### src/rtl/bsg_iterative_divider_if.sv
// Request/result bundle for the iterative divider.
// Request side is valid/ready, result side is valid/yumi.
interface bsg_iterative_divider_if #(
  parameter int width_p = 8
);
  logic                   v_i;
  logic [2*width_p-1:0]   dividend_i;
  logic [width_p-1:0]     divisor_i;
  logic                   ready_o;
  logic                   v_o;
  logic [width_p-1:0]     quotient_o;
  logic [width_p-1:0]     remainder_o;
  logic                   overflow_o;
  logic                   yumi_i;

  modport master (
    output v_i,
    output dividend_i,
    output divisor_i,
    input  ready_o,
    input  v_o,
    input  quotient_o,
    input  remainder_o,
    input  overflow_o,
    output yumi_i
  );

  modport slave (
    input  v_i,
    input  dividend_i,
    input  divisor_i,
    output ready_o,
    output v_o,
    output quotient_o,
    output remainder_o,
    output overflow_o,
    input  yumi_i
  );
endinterface

### src/rtl/bsg_iterative_divider.sv
// Restoring unsigned divider, 2w/w -> w quotient + w remainder.
// Define BSG_ITERATIVE_DIVIDER_RADIX4_EN for two quotient bits per cycle.
module bsg_iterative_divider #(
  parameter int width_p = 8
) (
  input  logic clk_i,
  input  logic reset_n_i,
  bsg_iterative_divider_if.slave io
);

`ifdef BSG_ITERATIVE_DIVIDER_RADIX4_EN
  localparam int STEPS_LP = width_p / 2;
  if ((width_p % 2) != 0) begin : g_odd_width
    $error("radix-4 divider needs an even width_p");
  end
`else
  localparam int STEPS_LP = width_p;
`endif
  localparam int CW_LP = $clog2(STEPS_LP + 1);

  typedef enum logic [1:0] {
    S_IDLE,
    S_BUSY,
    S_DONE
  } state_e;

  state_e r_state;
  state_e w_state_nxt;

  logic [CW_LP-1:0]   r_cnt;
  logic [width_p-1:0] r_rem;
  logic [width_p-1:0] r_dvd;
  logic [width_p-1:0] r_dvs;
  logic [width_p-1:0] r_quot;
  logic [width_p-1:0] r_remo;
  logic               r_ov;

  logic               w_ready;
  logic               w_v;
  logic               w_accept;
  logic               w_ovf;
  logic               w_last;
  logic [width_p:0]   w_t1;
  logic [width_p:0]   w_d1;
  logic [width_p-1:0] w_r1;
  logic [width_p-1:0] w_rem_nxt;
  logic [width_p-1:0] w_dvd_nxt;

  assign w_accept = io.v_i & w_ready;
  assign w_ovf    = io.dividend_i[2*width_p-1:width_p]
                    >= io.divisor_i;
  assign w_last   = (r_cnt == CW_LP'(STEPS_LP - 1));

  // One restoring step: shift in next dividend bit, trial subtract.
  // r_dvd shifts the dividend out the top and the quotient in the bottom.
  assign w_t1 = {r_rem, r_dvd[width_p-1]};
  assign w_d1 = w_t1 - {1'b0, r_dvs};
  assign w_r1 = w_d1[width_p] ? w_t1[width_p-1:0]
                              : w_d1[width_p-1:0];

`ifdef BSG_ITERATIVE_DIVIDER_RADIX4_EN
  logic [width_p:0] w_t2;
  logic [width_p:0] w_d2;

  // Second chained step in the same cycle.
  assign w_t2 = {w_r1, r_dvd[width_p-2]};
  assign w_d2 = w_t2 - {1'b0, r_dvs};
  assign w_rem_nxt = w_d2[width_p] ? w_t2[width_p-1:0]
                                   : w_d2[width_p-1:0];
  assign w_dvd_nxt = {r_dvd[width_p-3:0],
                      ~w_d1[width_p], ~w_d2[width_p]};
`else
  assign w_rem_nxt = w_r1;
  assign w_dvd_nxt = {r_dvd[width_p-2:0], ~w_d1[width_p]};
`endif

  // State register.
  always_ff @(posedge clk_i or negedge reset_n_i) begin
    if (!reset_n_i) r_state <= S_IDLE;
    else            r_state <= w_state_nxt;
  end

  // Next-state logic.
  always_comb begin
    w_state_nxt = r_state;
    unique case (r_state)
      S_IDLE: begin
        if (w_accept) w_state_nxt = w_ovf ? S_DONE : S_BUSY;
      end
      S_BUSY: begin
        if (w_last) w_state_nxt = S_DONE;
      end
      S_DONE: begin
        if (io.yumi_i) w_state_nxt = S_IDLE;
      end
      default: w_state_nxt = S_IDLE;
    endcase
  end

  // Handshake outputs decoded from the state register.
  always_comb begin
    w_ready = 1'b0;
    w_v     = 1'b0;
    unique case (r_state)
      S_IDLE:  w_ready = 1'b1;
      S_DONE:  w_v     = 1'b1;
      default: ;
    endcase
  end

  // Operand capture, iteration and result registers.
  always_ff @(posedge clk_i or negedge reset_n_i) begin
    if (!reset_n_i) begin
      r_cnt  <= '0;
      r_rem  <= '0;
      r_dvd  <= '0;
      r_dvs  <= '0;
      r_quot <= '0;
      r_remo <= '0;
      r_ov   <= 1'b0;
    end else if (w_accept) begin
      if (w_ovf) begin
        r_quot <= '1;
        r_remo <= io.dividend_i[width_p-1:0];
        r_ov   <= 1'b1;
      end else begin
        r_rem <= io.dividend_i[2*width_p-1:width_p];
        r_dvd <= io.dividend_i[width_p-1:0];
        r_dvs <= io.divisor_i;
        r_cnt <= '0;
      end
    end else if (r_state == S_BUSY) begin
      r_rem <= w_rem_nxt;
      r_dvd <= w_dvd_nxt;
      r_cnt <= r_cnt + CW_LP'(1);
      if (w_last) begin
        r_quot <= w_dvd_nxt;
        r_remo <= w_rem_nxt;
        r_ov   <= 1'b0;
      end
    end
  end

  assign io.ready_o     = w_ready;
  assign io.v_o         = w_v;
  assign io.quotient_o  = r_quot;
  assign io.remainder_o = r_remo;
  assign io.overflow_o  = r_ov;

endmodule

### src/flat_wrapper.sv
// flat-port wrapper written by rule: the top's interface ports become plain ports
module bsg_iterative_divider_flat 
#(
  parameter int width_p = 8
)
  (clk_i, reset_n_i, io_v_i, io_dividend_i, io_divisor_i, io_ready_o, io_v_o, io_quotient_o, io_remainder_o, io_overflow_o, io_yumi_i);
  bsg_iterative_divider_if #(.width_p(width_p)) io_i ();
  input  logic clk_i;
  input  logic reset_n_i;
  input wire logic [$bits(io_i.v_i)-1:0] io_v_i;
  input wire logic [$bits(io_i.dividend_i)-1:0] io_dividend_i;
  input wire logic [$bits(io_i.divisor_i)-1:0] io_divisor_i;
  output wire logic [$bits(io_i.ready_o)-1:0] io_ready_o;
  output wire logic [$bits(io_i.v_o)-1:0] io_v_o;
  output wire logic [$bits(io_i.quotient_o)-1:0] io_quotient_o;
  output wire logic [$bits(io_i.remainder_o)-1:0] io_remainder_o;
  output wire logic [$bits(io_i.overflow_o)-1:0] io_overflow_o;
  input wire logic [$bits(io_i.yumi_i)-1:0] io_yumi_i;
  assign io_i.v_i = io_v_i;
  assign io_i.dividend_i = io_dividend_i;
  assign io_i.divisor_i = io_divisor_i;
  assign io_ready_o = io_i.ready_o;
  assign io_v_o = io_i.v_o;
  assign io_quotient_o = io_i.quotient_o;
  assign io_remainder_o = io_i.remainder_o;
  assign io_overflow_o = io_i.overflow_o;
  assign io_i.yumi_i = io_yumi_i;
  bsg_iterative_divider #(.width_p(width_p)) u_core (.clk_i(clk_i), .reset_n_i(reset_n_i), .io(io_i));
endmodule
### config.mk
export PLATFORM = ihp-sg13g2
export DESIGN_NAME = bsg_iterative_divider_flat
export DESIGN_NICKNAME = d
export VERILOG_FILES = /design/src/rtl/bsg_iterative_divider_if.sv /design/src/rtl/bsg_iterative_divider.sv /design/src/flat_wrapper.sv
export SDC_FILE = /design/constraint.sdc
export NUM_CORES = 1
export LEC_CHECK = 0
export BUFFER_PORTS_ARGS = -buffer_cell sg13g2_buf_2
export CAP_MARGIN = 25
export CORE_UTILIZATION = 43
export DETAILED_ROUTE_END_ITERATION = 8
export GPL_TIMING_DRIVEN = 1
export SLEW_MARGIN = 40
export SYNTH_ARGS = -nofsm -noshare
export SYNTH_HDL_FRONTEND = slang
export SYNTH_SLANG_ARGS = --single-unit
### constraint.sdc
create_clock -name clk_i -period 4.5 [get_ports clk_i]
set_input_delay 0.45 -clock clk_i [delete_from_list [all_inputs] [get_ports clk_i]]
set_output_delay 0.45 -clock clk_i [all_outputs]
set_load 0.005 [all_outputs]
; After elaboration in Yosys (flattened, before gate mapping)
; Index checks and enable logic that the tools add are counted.
[totals]
reg_bits = 47
in_bits = 28
out_inout_bits = 19
elab_cells = 58
[classes]
add_sub_neg = 2
magnitude_cmp = 1
eq_ne = 8
n_mux = 29
bitwise_logic = 3
reduce_logical = 7
[ops]
columns = cell, count
row1 = $mux 8, 15
row2 = $mux 4, 3
row3 = $sub 9x8->9, 1
row4 = $ge 8x8->1, 1
row5 = $mux 2, 4
row6 = $mux 1, 6
row7 = $ne 2x2->1 const B, 3
row8 = $pmux 2 s3, 1
row9 = $reduce_and 3->1, 2
row10 = $add 4x1->4 const B, 1
row11 = $eq 4x3->1 const B, 1
row12 = $ne 2x1->1 const B, 2
row13 = $reduce_and 2->1, 2
row14 = $reduce_bool 2->1, 2
row15 = $eq 2x1->1 const B, 1
row16 = $eq 2x2->1 const B, 1
row17 = $logic_not 2->1, 1
row18 = $not 1->1, 2
row19 = $and 1x1->1, 1

; Logic depth before layout (Yosys ltp)
; Gate-level depths: netlist (run 1).
[logic_depth]
ltp_word = 5
depth_mapped = 11
depth_no_buf = 9

; Worst setup path after synthesis (run 1)
; No wires, ideal clock.
[synth_path]
path_kind = input to register
startpoint = in io_dividend_i[8]
endpoint = reg u_core.r_remo[4] (netlist: u_core.io.remainder_o[4])
setup_ns = 0.122
arrival_time_ns = 1.671
required_time_ns = 4.378
slack_ns = 2.707
cell_stages = 9
path_buffers = 1
cell_sequence = nand2b_1 -> o21ai_1 -> a22oi_1 -> o21ai_1 -> a221oi_1 -> a21oi_1 -> nor2_1 -> buf_1 -> mux2_1
[synth_via]
elab_chain_len = 3
[synth_rtl]
columns = item, line
row1 = from (decl), flat_wrapper.sv:11  ; input wire logic [$bits(io_i.dividend_i)-1:0] io_dividend_i;
row2 = $ge 8x8->1, bsg_iterative_divider.sv:51  ; >= io.divisor_i;
row3 = $ne 2x2->1 (no line), --
row4 = $reduce_and 3->1 (no line), --
row5 = to (signal assigned), bsg_iterative_divider.sv:124  ; r_remo <= io.dividend_i[width_p-1:0];
row6 = to (signal assigned), bsg_iterative_divider.sv:138  ; r_remo <= w_rem_nxt;
row7 = to (decl), bsg_iterative_divider.sv:35  ; logic [width_p-1:0] r_remo;
; No other way between the ends.
; A chain may end at the register's enable or synchronous reset.

; Worst setup path after layout (run 1)
[layout_path]
startpoint = in io_dividend_i[8]
endpoint = reg u_core.r_dvd[2]
[layout_via]
elab_chain_len = 3
[layout_rtl]
columns = item, line
row1 = $ge 8x8->1, bsg_iterative_divider.sv:51
row2 = $ne 2x2->1 (no line), --
row3 = $reduce_and 2->1 (no line), --
row4 = to (signal assigned), bsg_iterative_divider.sv:128  ; r_dvd <= io.dividend_i[width_p-1:0];
row5 = to (signal assigned), bsg_iterative_divider.sv:134  ; r_dvd <= w_dvd_nxt;
row6 = to (decl), bsg_iterative_divider.sv:32  ; logic [width_p-1:0] r_dvd;
; No other way between the ends.

==> results of run 1 <==
## power groups by stage
stage	registers [µW]	clock network (µW)	logic, µW
after global placement	943	0	962
after CTS	939	172	980
final	937	168	983
after global routing	959	185	1100
after floorplan	913	0	755
after detailed placement	947	0	971
## cell families after synthesis
logic type | Yosys count | synth area share (%)
xor gates and xnor gates | 5 | 1.34
and+or+nand+nor | 146 | 23.0
muxes | 26 | 8.68
buffers and inverters | 47 | 5.77
DFF | 47 | 42.4
AOI/OAI and AO/OA | 101 | 18.8
## sequential cells by signal (all words and copies together) (netlist names)
register               flops
u_core.r_dvd               8
u_core.io.quotient_o       8
u_core.r_state             2
u_core.r_dvs               8
u_core.r_cnt               4
u_core.io.overflow_o       1
u_core.r_rem               8
u_core.io.remainder_o      8
## layout make-up
type	instances	share of cell area, %
inverters	33	2.97
flip-flops and latches	47	38.1
repair buffers	72	10.0
clock buffers	9	2.16
clock inverters	1	0.0901
multi-input cells	278	46.7
## worst max-delay path: stages
cell and delay, ns:
buf_2 0.06, nand2b_1 0.07, o21ai_1 0.06, a22oi_1 0.09, o21ai_1 0.09, a221oi_1 0.26
a21oi_1 0.08, nor2_1 0.13, buf_1 0.21, buf_1 0.19, buf_1 0.20, buf_1 0.19
nor2_1 0.07, a21oi_1 0.07
## final timing paths
kind,from,to,slack (ns),depth (start not counted)
max reg2reg,u_core.r_dvs[0],u_core.r_rem[0],2.37,9
max in group asynchronous,reset_n_i,u_core.io.quotient_o[3],3.29,4
max,io_dividend_i[8],u_core.r_dvd[2],2.36,14
min in group asynchronous,reset_n_i,u_core.r_dvd[1],0.44,1
min,u_core.io.overflow_o,u_core.io.overflow_o,0.29,2
min reg2reg,u_core.io.overflow_o,u_core.io.overflow_o,0.29,2
## placed cells by master (no fill, tap or decap), drive strengths merged
| cell type | n |
|---|---|
| a21oi | 41 |
| a21o | 8 |
| nor4 | 5 |
| nor2 | 41 |
| o21ai | 35 |
| nand3b | 2 |
| a221oi | 11 |
| or4 | 1 |
| nor3 | 6 |
| or2 | 3 |
| mux2 | 26 |
| or3 | 4 |
| a22oi | 6 |
| nor2b | 9 |
| nand2 | 35 |
| nand4 | 7 |
| xnor2 | 5 |
| dfrbpq | 47 |
| buf | 81 |
| inv | 34 |
| nand3 | 11 |
| nand2b | 13 |
| and2 | 7 |
| and3 | 2 |
## cell usage after synthesis (8+ instances only)
| cell | instances |
|---|---|
| dfrbpq_1 | 47 |
| nor2_1 | 41 |
| a21oi_1 | 40 |
| nand2_1 | 35 |
| o21ai_1 | 35 |
| inv_1 | 33 |
| mux2_1 | 26 |
| buf_1 | 12 |
| nand2b_1 | 12 |
| a221oi_1 | 11 |
| nand3_1 | 11 |
| nor2b_1 | 8 |
## per-layer routing
metal | track usage [%] | up-vias | wire length [µm]
Metal3 | 11.1 | 77 | 4740
Metal4 | 0.149 | 0 | 432
Metal2 | 19.0 | 1271 | 6060
Metal5 | 0 | - | 0
Metal1 | - | 1471 | -
## stage by stage
step / utilization, % / cell area (µm²) / total power (µW) / hold WS (ns) / instances
2_1_floorplan: - / 5440 / 1670 / 0.263 / 372
3_3_place_gp: 48.2 / 5910 / 1900 / 0.275 / 430
3_5_place_dp: 48.2 / 5910 / 1920 / 0.279 / 430
4_1_cts: 49.3 / 6040 / 2090 / 0.294 / 440
5_1_grt: 49.3 / 6040 / 2250 / 0.303 / 440
6_report: 49.3 / 6040 / 2090 / 0.289 / 440
==> results.yml, run 1 <==
outcome:
  status: "finished, final reports clean"
detailed_routing:
  drc: 0
  ant_nets: 0
  avgViaCountPerCell: 6.41
  wl_per_cell_um: 25.5
  via_count: 2819
  dr.first_iter.drc_count: 162
  totalWireLength_um: 11200
  first_pass_iters: 4
power_and_ir_drop:
  p_switching_uw: 740
  pwr_density_cell_nw_per_um2: 346
  pwr-share-clk_pct: 8.1
  switching_share_pct: 35.5
  comb_power_share_pct: 47.1
  ir_drop_mv: 3.38
  seq_power_share_pct: 44.9
  intPower_uw: 1350
  p_leak_uw: 0.414
clock_tree:
  max-clock-path-buffers: 2
  clk_latency_ns: 0.23
  holdBufCountCts: 0
  clk_pin_slew_worst_paths_ns: 0.05
  post_cts_resized: 0
  htreeDepth: 3
  post-cts-setup-buffers: 0
  clock-sinks: 47
  cts_root_buf: "buf_4"
  tritoncts: "done"
  cts_made_buffers: 9
worst_setup_path:
  required_ns: 4.60
  cp_max_fo: 8
  crit_type: "in2reg"
  cp-start-kind: "primary input"
  arrival_ns: 2.24
  cp-end-kind: "flop"
sta:
  finalCriticalPeriod_ns: 2.14
  slew-limit-headroom_pct: 85.0
  drv_fanout: 0
  fin_crit_sh_pct: 47.6
  setup_ws_ns: 2.36
  final.setup_skew_ns: 0.00439
  final_hold_viol_count: 0
  fmax_mhz: 467
  setup_violations: 0
  grt_setup_unrepaired: "no"
  setup_tns_ns: 0
  tightest_slew_ns: 0.376
  report.final.slew_viol_count: 0
floorplan:
  die_w_um: 147
  ios: 47
  die_area_um2: 21700
  start_util_pct: 44.3
  taps: 0
  core_um2: 12300
  die_h_um: 147
  rows: 29
finish:
  seq_area_um2: 2300
  multi_input_area_um2: 2820
  final_nets: 469
  diodes: 0
  area_growth_pct: 11.2
  n_fill_cell: 747
  drive_above_1_share_pct: 13.4
grt:
  antenna_found_initial: 0
  grt_pass1_wl_um: 18100
  gr-total-overflow: 0
  first_global_vias: 2904
  grtUsageTotal_pct: 7.33
  grt_max_degree: 9
synthesis:
  synth_warnings: 1
  synth_top_area_share_pct: 42.4
  syn-cell-area_um2: 5440
  ys_ff_latch: 47
  yosys.area.top_type: "dfrbpq_1"
  synth_ff_type: "dfrbpq_1"
  synth_seq_area_share_pct: 42.4
  synthesis.nets: 400
  postSynthCellCount: 372
  avgSynthCellArea_um2: 14.6
  synth_cell_types: 29
  ys_top_cells_by_area: "dfrbpq_1 42%, mux2_1 8.7%, a21oi_1 6.7%, o21ai_1 5.8%, nor2_1 5.5%"
placed_design:
  hpwlAfterDp_um: 9030
  dpl_worst_slack_ns: 2.16
  gp_congestion: 0.491
  port_buffers: 46
worst_hold_path:
  hold_class: "reg2reg"
job:
  drv_cap: 0
No activity file was read; power rests on OpenSTA's default activity.
==> run 2, diff against run 1 <==
- clock period: 4.5 -> 2.2 ns (I/O delays scaled with it)
==> results.yml, run 2 (synthesis gave the netlist of run 1 again) <==
sta:
  fin_crit_sh_pct: 91.4
  fmax_mhz: 497
  tightest_slew_ns: 0.369
  grt_setup_unrepaired: "no"
  report.final.slew_viol_count: 0
  finalCriticalPeriod_ns: 2.01
  final_hold_viol_count: 0
  drv_fanout: 0
  hold_ws_ns: 0.189
  setup_violations: 0
  setup_tns_ns: 0
  final.setup_skew_ns: 0.00454
  slew-limit-headroom_pct: 85.3
clock_tree:
  clock-sinks: 47
  tritoncts: "done"
  cts_made_buffers: 9
  cts_root_buf: "buf_4"
  clk_pin_slew_worst_paths_ns: 0.05
  clk_latency_ns: 0.23
  htreeDepth: 3
  max-clock-path-buffers: 2
worst_setup_path:
  required_ns: 2.32
  cp_max_fo: 7
  crit_type: "reg2reg"
  cp-end-kind: "flop"
  arrival_ns: 2.13
  cp-start-kind: "flop"
finish:
  layout.cells.non_filler: 446
  area_growth_pct: 12.8
  diodes: 0
  drive_above_1_share_pct: 14.3
  final_nets: 475
  final_cell_mix: "47 x buf_2, 47 x dfrbpq_1, 41 x nor2_1"
placed_design:
  dp_cells: 432
  gp_congestion: 0.495
  port_buffers: 46
  hpwlAfterDp_um: 9210
floorplan:
  taps: 0
  die_h_um: 147
  core_um2: 12300
  die_area_um2: 21700
  die_w_um: 147
  ios: 47
  start_util_pct: 44.3
  rows: 29
detailed_routing:
  drc: 0
  totalWireLength_um: 11300
  wl_per_cell_um: 25.4
  first_pass_iters: 4
  dr.first_iter.drc_count: 230
  avgViaCountPerCell: 6.44
  ant_nets: 0
  via_count: 2871
grt:
  grtUsageTotal_pct: 7.30
  grt_pass1_wl_um: 18300
  first_global_vias: 2891
  antenna_found_initial: 0
  grt_max_degree: 9
  gr-total-overflow: 0
power_and_ir_drop:
  p_leak_uw: 0.412
  pwr_density_cell_nw_per_um2: 707
  total_power_uw: 4340
  ir_drop_mv: 5.33
job:
  drv_cap: 0
outcome:
  status: "finished, final reports clean"
worst_hold_path:
  hold_class: "in2async"
## run 2: what timing repair did
action / 4_1_cts / 5_1_grt
resized for setup: 0 / 1
setup buffers: 0 / 4
hold buffers: 0 / 0
endpoints found under the setup margin: 0 / 9
## run 2: per-layer routing
layer	share of wire [%]	GRT usage [%]	wire length, µm	vias to the layer above
Metal1	-	-	-	1484
Metal2	55	19.5	6180	1314
Metal3	41	10.8	4690	73
Metal4	4.0	0	457	0
Metal5	0	0	0	-
## run 2: layout make-up
class / count / area (µm²)
clock buffers: 9 / 131
clock inverters: 1 / 5.44
fillers: 733 / 6130
inverters: 33 / 180
multi-input cells: 278 / 2820
flip-flops and latches: 47 / 2300
repair buffers: 78 / 691
## run 2: final timing paths
kind | startpoint | end | slack (ns) | cells after the start
max | u_core.r_dvs[1] | u_core.r_rem[0] | 0.19 | 10
min | reset_n_i | u_core.io.quotient_o[1] | 0.19 | 1
max reg2reg | u_core.r_dvs[1] | u_core.r_rem[0] | 0.19 | 10
min reg2reg | u_core.r_dvd[5] | u_core.r_dvd[5] | 0.29 | 2
max in group asynchronous | reset_n_i | u_core.r_dvs[3] | 1.47 | 3
min in group clk_i | io_divisor_i[1] | u_core.r_dvs[1] | 0.19 | 2
## run 2: where the power goes
| part | switching, µW | internal (µW) |
|---|---|---|
| clock | 180 | 152 |
| sequential | 221 | 1700 |
| combinational | 1110 | 976 |
| total | 1510 | 2830 |
## run 2: critical path, cell delays in order (launching register included)
cell and delay (ns):
dfrbpq_1 0.22, nand2b_2 0.13, a221oi_1 0.30, o21ai_1 0.19, nand4_1 0.09, buf_4 0.11, a21oi_2 0.08, o21ai_1 0.26
and2_2 0.23, mux2_1 0.18, a21o_1 0.11
## run 2: metrics by stage
stage,area (µm²),utilization [%],setup WS (ns)
after floorplan,5440,-,0.453
after global placement,5960,48.6,0.267
after detailed placement,5960,48.6,0.210
after CTS,6090,49.7,0.194
after global routing,6130,50.0,0.0319
final,6130,50.0,0.189
==> run 3, diff against run 2 <==
- ABC_AREA: default -> 1
- BUFFER_PORTS_ARGS: -buffer_cell sg13g2_buf_2 -> default
- DONT_BUFFER_PORTS: default -> 1
==> results.yml, run 3 <==
outcome:
  status: "finished, final reports clean"
synthesis:
  ys_top_cells_by_area: "dfrbpq_1 50%, nor2_1 9.6%, nand2_1 7.1%, o21ai_1 6.3%, inv_1 4.8%"
  ys_ff_latch: 47
  synth_common_cells: "61 x nor2_1, 47 x dfrbpq_1, 45 x nand2_1"
  synth_xor_xnor_area_share_pct: 3.14
  synth_comb_area_leader: "simple AND/OR/NAND/NOR gates"
  synthSimpleGateAreaFrac_pct: 25.3
  avgSynthCellArea_um2: 14.1
  synth_top_area_share_pct: 49.8
  syn-cell-area_um2: 4630
  synthesis.nets: 355
  synthMuxAreaShare_pct: 0
  synth_ff_type: "dfrbpq_1"
  synth_cell_types: 23
  yosys.area.top_type: "dfrbpq_1"
  post-synth-top-count-cell: "nor2_1"
  postSynthCellCount: 327
  synth_compound_area_share_pct: 13.8
  synth_seq_area_share_pct: 49.8
  synth_warnings: 1
finish:
  final_common_cell: "nor2_1"
  final_cell_mix: "61 x nor2_1, 47 x dfrbpq_1, 45 x nand2_1"
  n_fill_cell: 641
  drive_above_1_share_pct: 7.83
  diodes: 0
  area_growth_pct: 3.69
  seq_area_um2: 2300
  final_nets: 374
  final_cell_area_um2: 4800
  multi_input_area_um2: 1960
placed_design:
  dpl_worst_slack_ns: 0.390
  gp_congestion: 0.471
  port_buffers: 0
  place_area_um2: 4660
  hpwlAfterDp_um: 6930
clock_tree:
  cts_made_buffers: 9
  max-clock-path-buffers: 2
  clock-sinks: 47
  post-cts-setup-buffers: 0
  tritoncts: "done"
  htreeDepth: 3
  clk_pin_slew_worst_paths_ns: 0.05
  holdBufCountCts: 0
  clk_latency_ns: 0.23
  cts_root_buf: "buf_4"
  post_cts_resized: 0
floorplan:
  taps: 0
  start_util_pct: 43.9
  die_h_um: 139
  ios: 47
  die_w_um: 139
  die_area_um2: 19200
  rows: 27
  core_um2: 10500
detailed_routing:
  first_pass_iters: 4
  dr.first_iter.drc_count: 156
  dr_wl_metal4_um: 399
  wl_per_cell_um: 25.2
  drc: 0
  totalWireLength_um: 8710
  metal2_length_um: 4740
  route.metal3.wl_um: 3570
  via_count: 2174
  ant_nets: 0
  avgViaCountPerCell: 6.30
sta:
  fin_crit_sh_pct: 75.7
  tightest_slew_ns: 0.283
  fmax_mhz: 600
  setup_violations: 0
  final.setup_skew_ns: 0.00275
  grt_setup_unrepaired: "no"
  drv_fanout: 0
  setup_tns_ns: 0
  report.final.slew_viol_count: 0
  finalCriticalPeriod_ns: 1.67
  setup_ws_ns: 0.534
  final_hold_viol_count: 0
  slew-limit-headroom_pct: 88.7
worst_setup_path:
  cp_max_fo: 5
  cp-start-kind: "flop"
  arrival_ns: 1.77
  crit_type: "reg2reg"
  required_ns: 2.31
  cp-end-kind: "flop"
job:
  drv_cap: 0
grt:
  antenna_found_initial: 0
  gr-total-overflow: 0
  first_global_vias: 2152
  grtUsageTotal_pct: 6.55
  grt_max_degree: 48
  grt_pass1_wl_um: 13900
worst_hold_path:
  hold_class: "in2async"
[run 3: cell families after synthesis]
family,Yosys count
simple gates,147
buf+inv,56
flops,47
xor+xnor,10
compound gates,67
[run 3: final timing paths]
| kind | slack [ns] | cells after the start | to | startpoint |
|---|---|---|---|---|
| worst max register to register | 0.53 | 20 | u_core.r_rem[3] | u_core.r_dvs[0] |
| worst min register to register | 0.31 | 2 | u_core.io.quotient_o[5] | u_core.io.quotient_o[5] |
| worst max-delay path | 0.53 | 20 | u_core.r_rem[3] | u_core.r_dvs[0] |
| worst min-delay path | 0.09 | 0 | u_core.r_dvd[5] | reset_n_i |
| min in group clk_i | 0.09 | 2 | u_core.r_dvs[6] | io_divisor_i[6] |
| max in group asynchronous | 2.08 | 0 | u_core.r_rem[3] | reset_n_i |
[run 3: routing by layer]
| metal | part of all wire, % | GRT usage, % |
|---|---|---|
| Metal4 | 4.6 | 0 |
| Metal3 | 41 | 9.30 |
| Metal2 | 54 | 18.1 |
| Metal5 | 0 | 0 |
[run 3: cell type report]
cell class / instances / share of cell area (%)
repair buffers: 17 / 2.57
clock buffers: 9 / 2.72
clock inverters: 1 / 0.113
multi-input cells: 224 / 40.8
inverters: 47 / 5.79
flip-flops and latches: 47 / 48.0
[run 3: per-stage QoR]
step                      hold slack (ns)  std cells  util, %
final                              0.0910        345     45.5
after global routing               0.0635        345     45.5
after CTS                          0.0767        345     45.5
after detailed placement            0.293        335     44.3
after floorplan                     0.275        327        -
after global placement              0.293        335     44.3
[run 3: critical path, cell delays in order, from the launching register on]
cell and delay, ns:
dfrbpq_1 0.21, inv_4 0.03, nor2_2 0.04, o21ai_1 0.13, nand2_1 0.09, nand2_2 0.05, nand2_2 0.05, nand2_2 0.05
nand2_2 0.05, nand2_2 0.04, nand3_1 0.10, nand2_1 0.07, nand2_1 0.05, nand2_1 0.04, nand2_2 0.10, inv_4 0.05
buf_1 0.12, nand3_1 0.09, nand2_1 0.07, nor2_1 0.05, nor2_1 0.06
Power of run 3 is not shown: default switching activity piles up to over one toggle a cycle in this logic, so the estimate is an artifact.
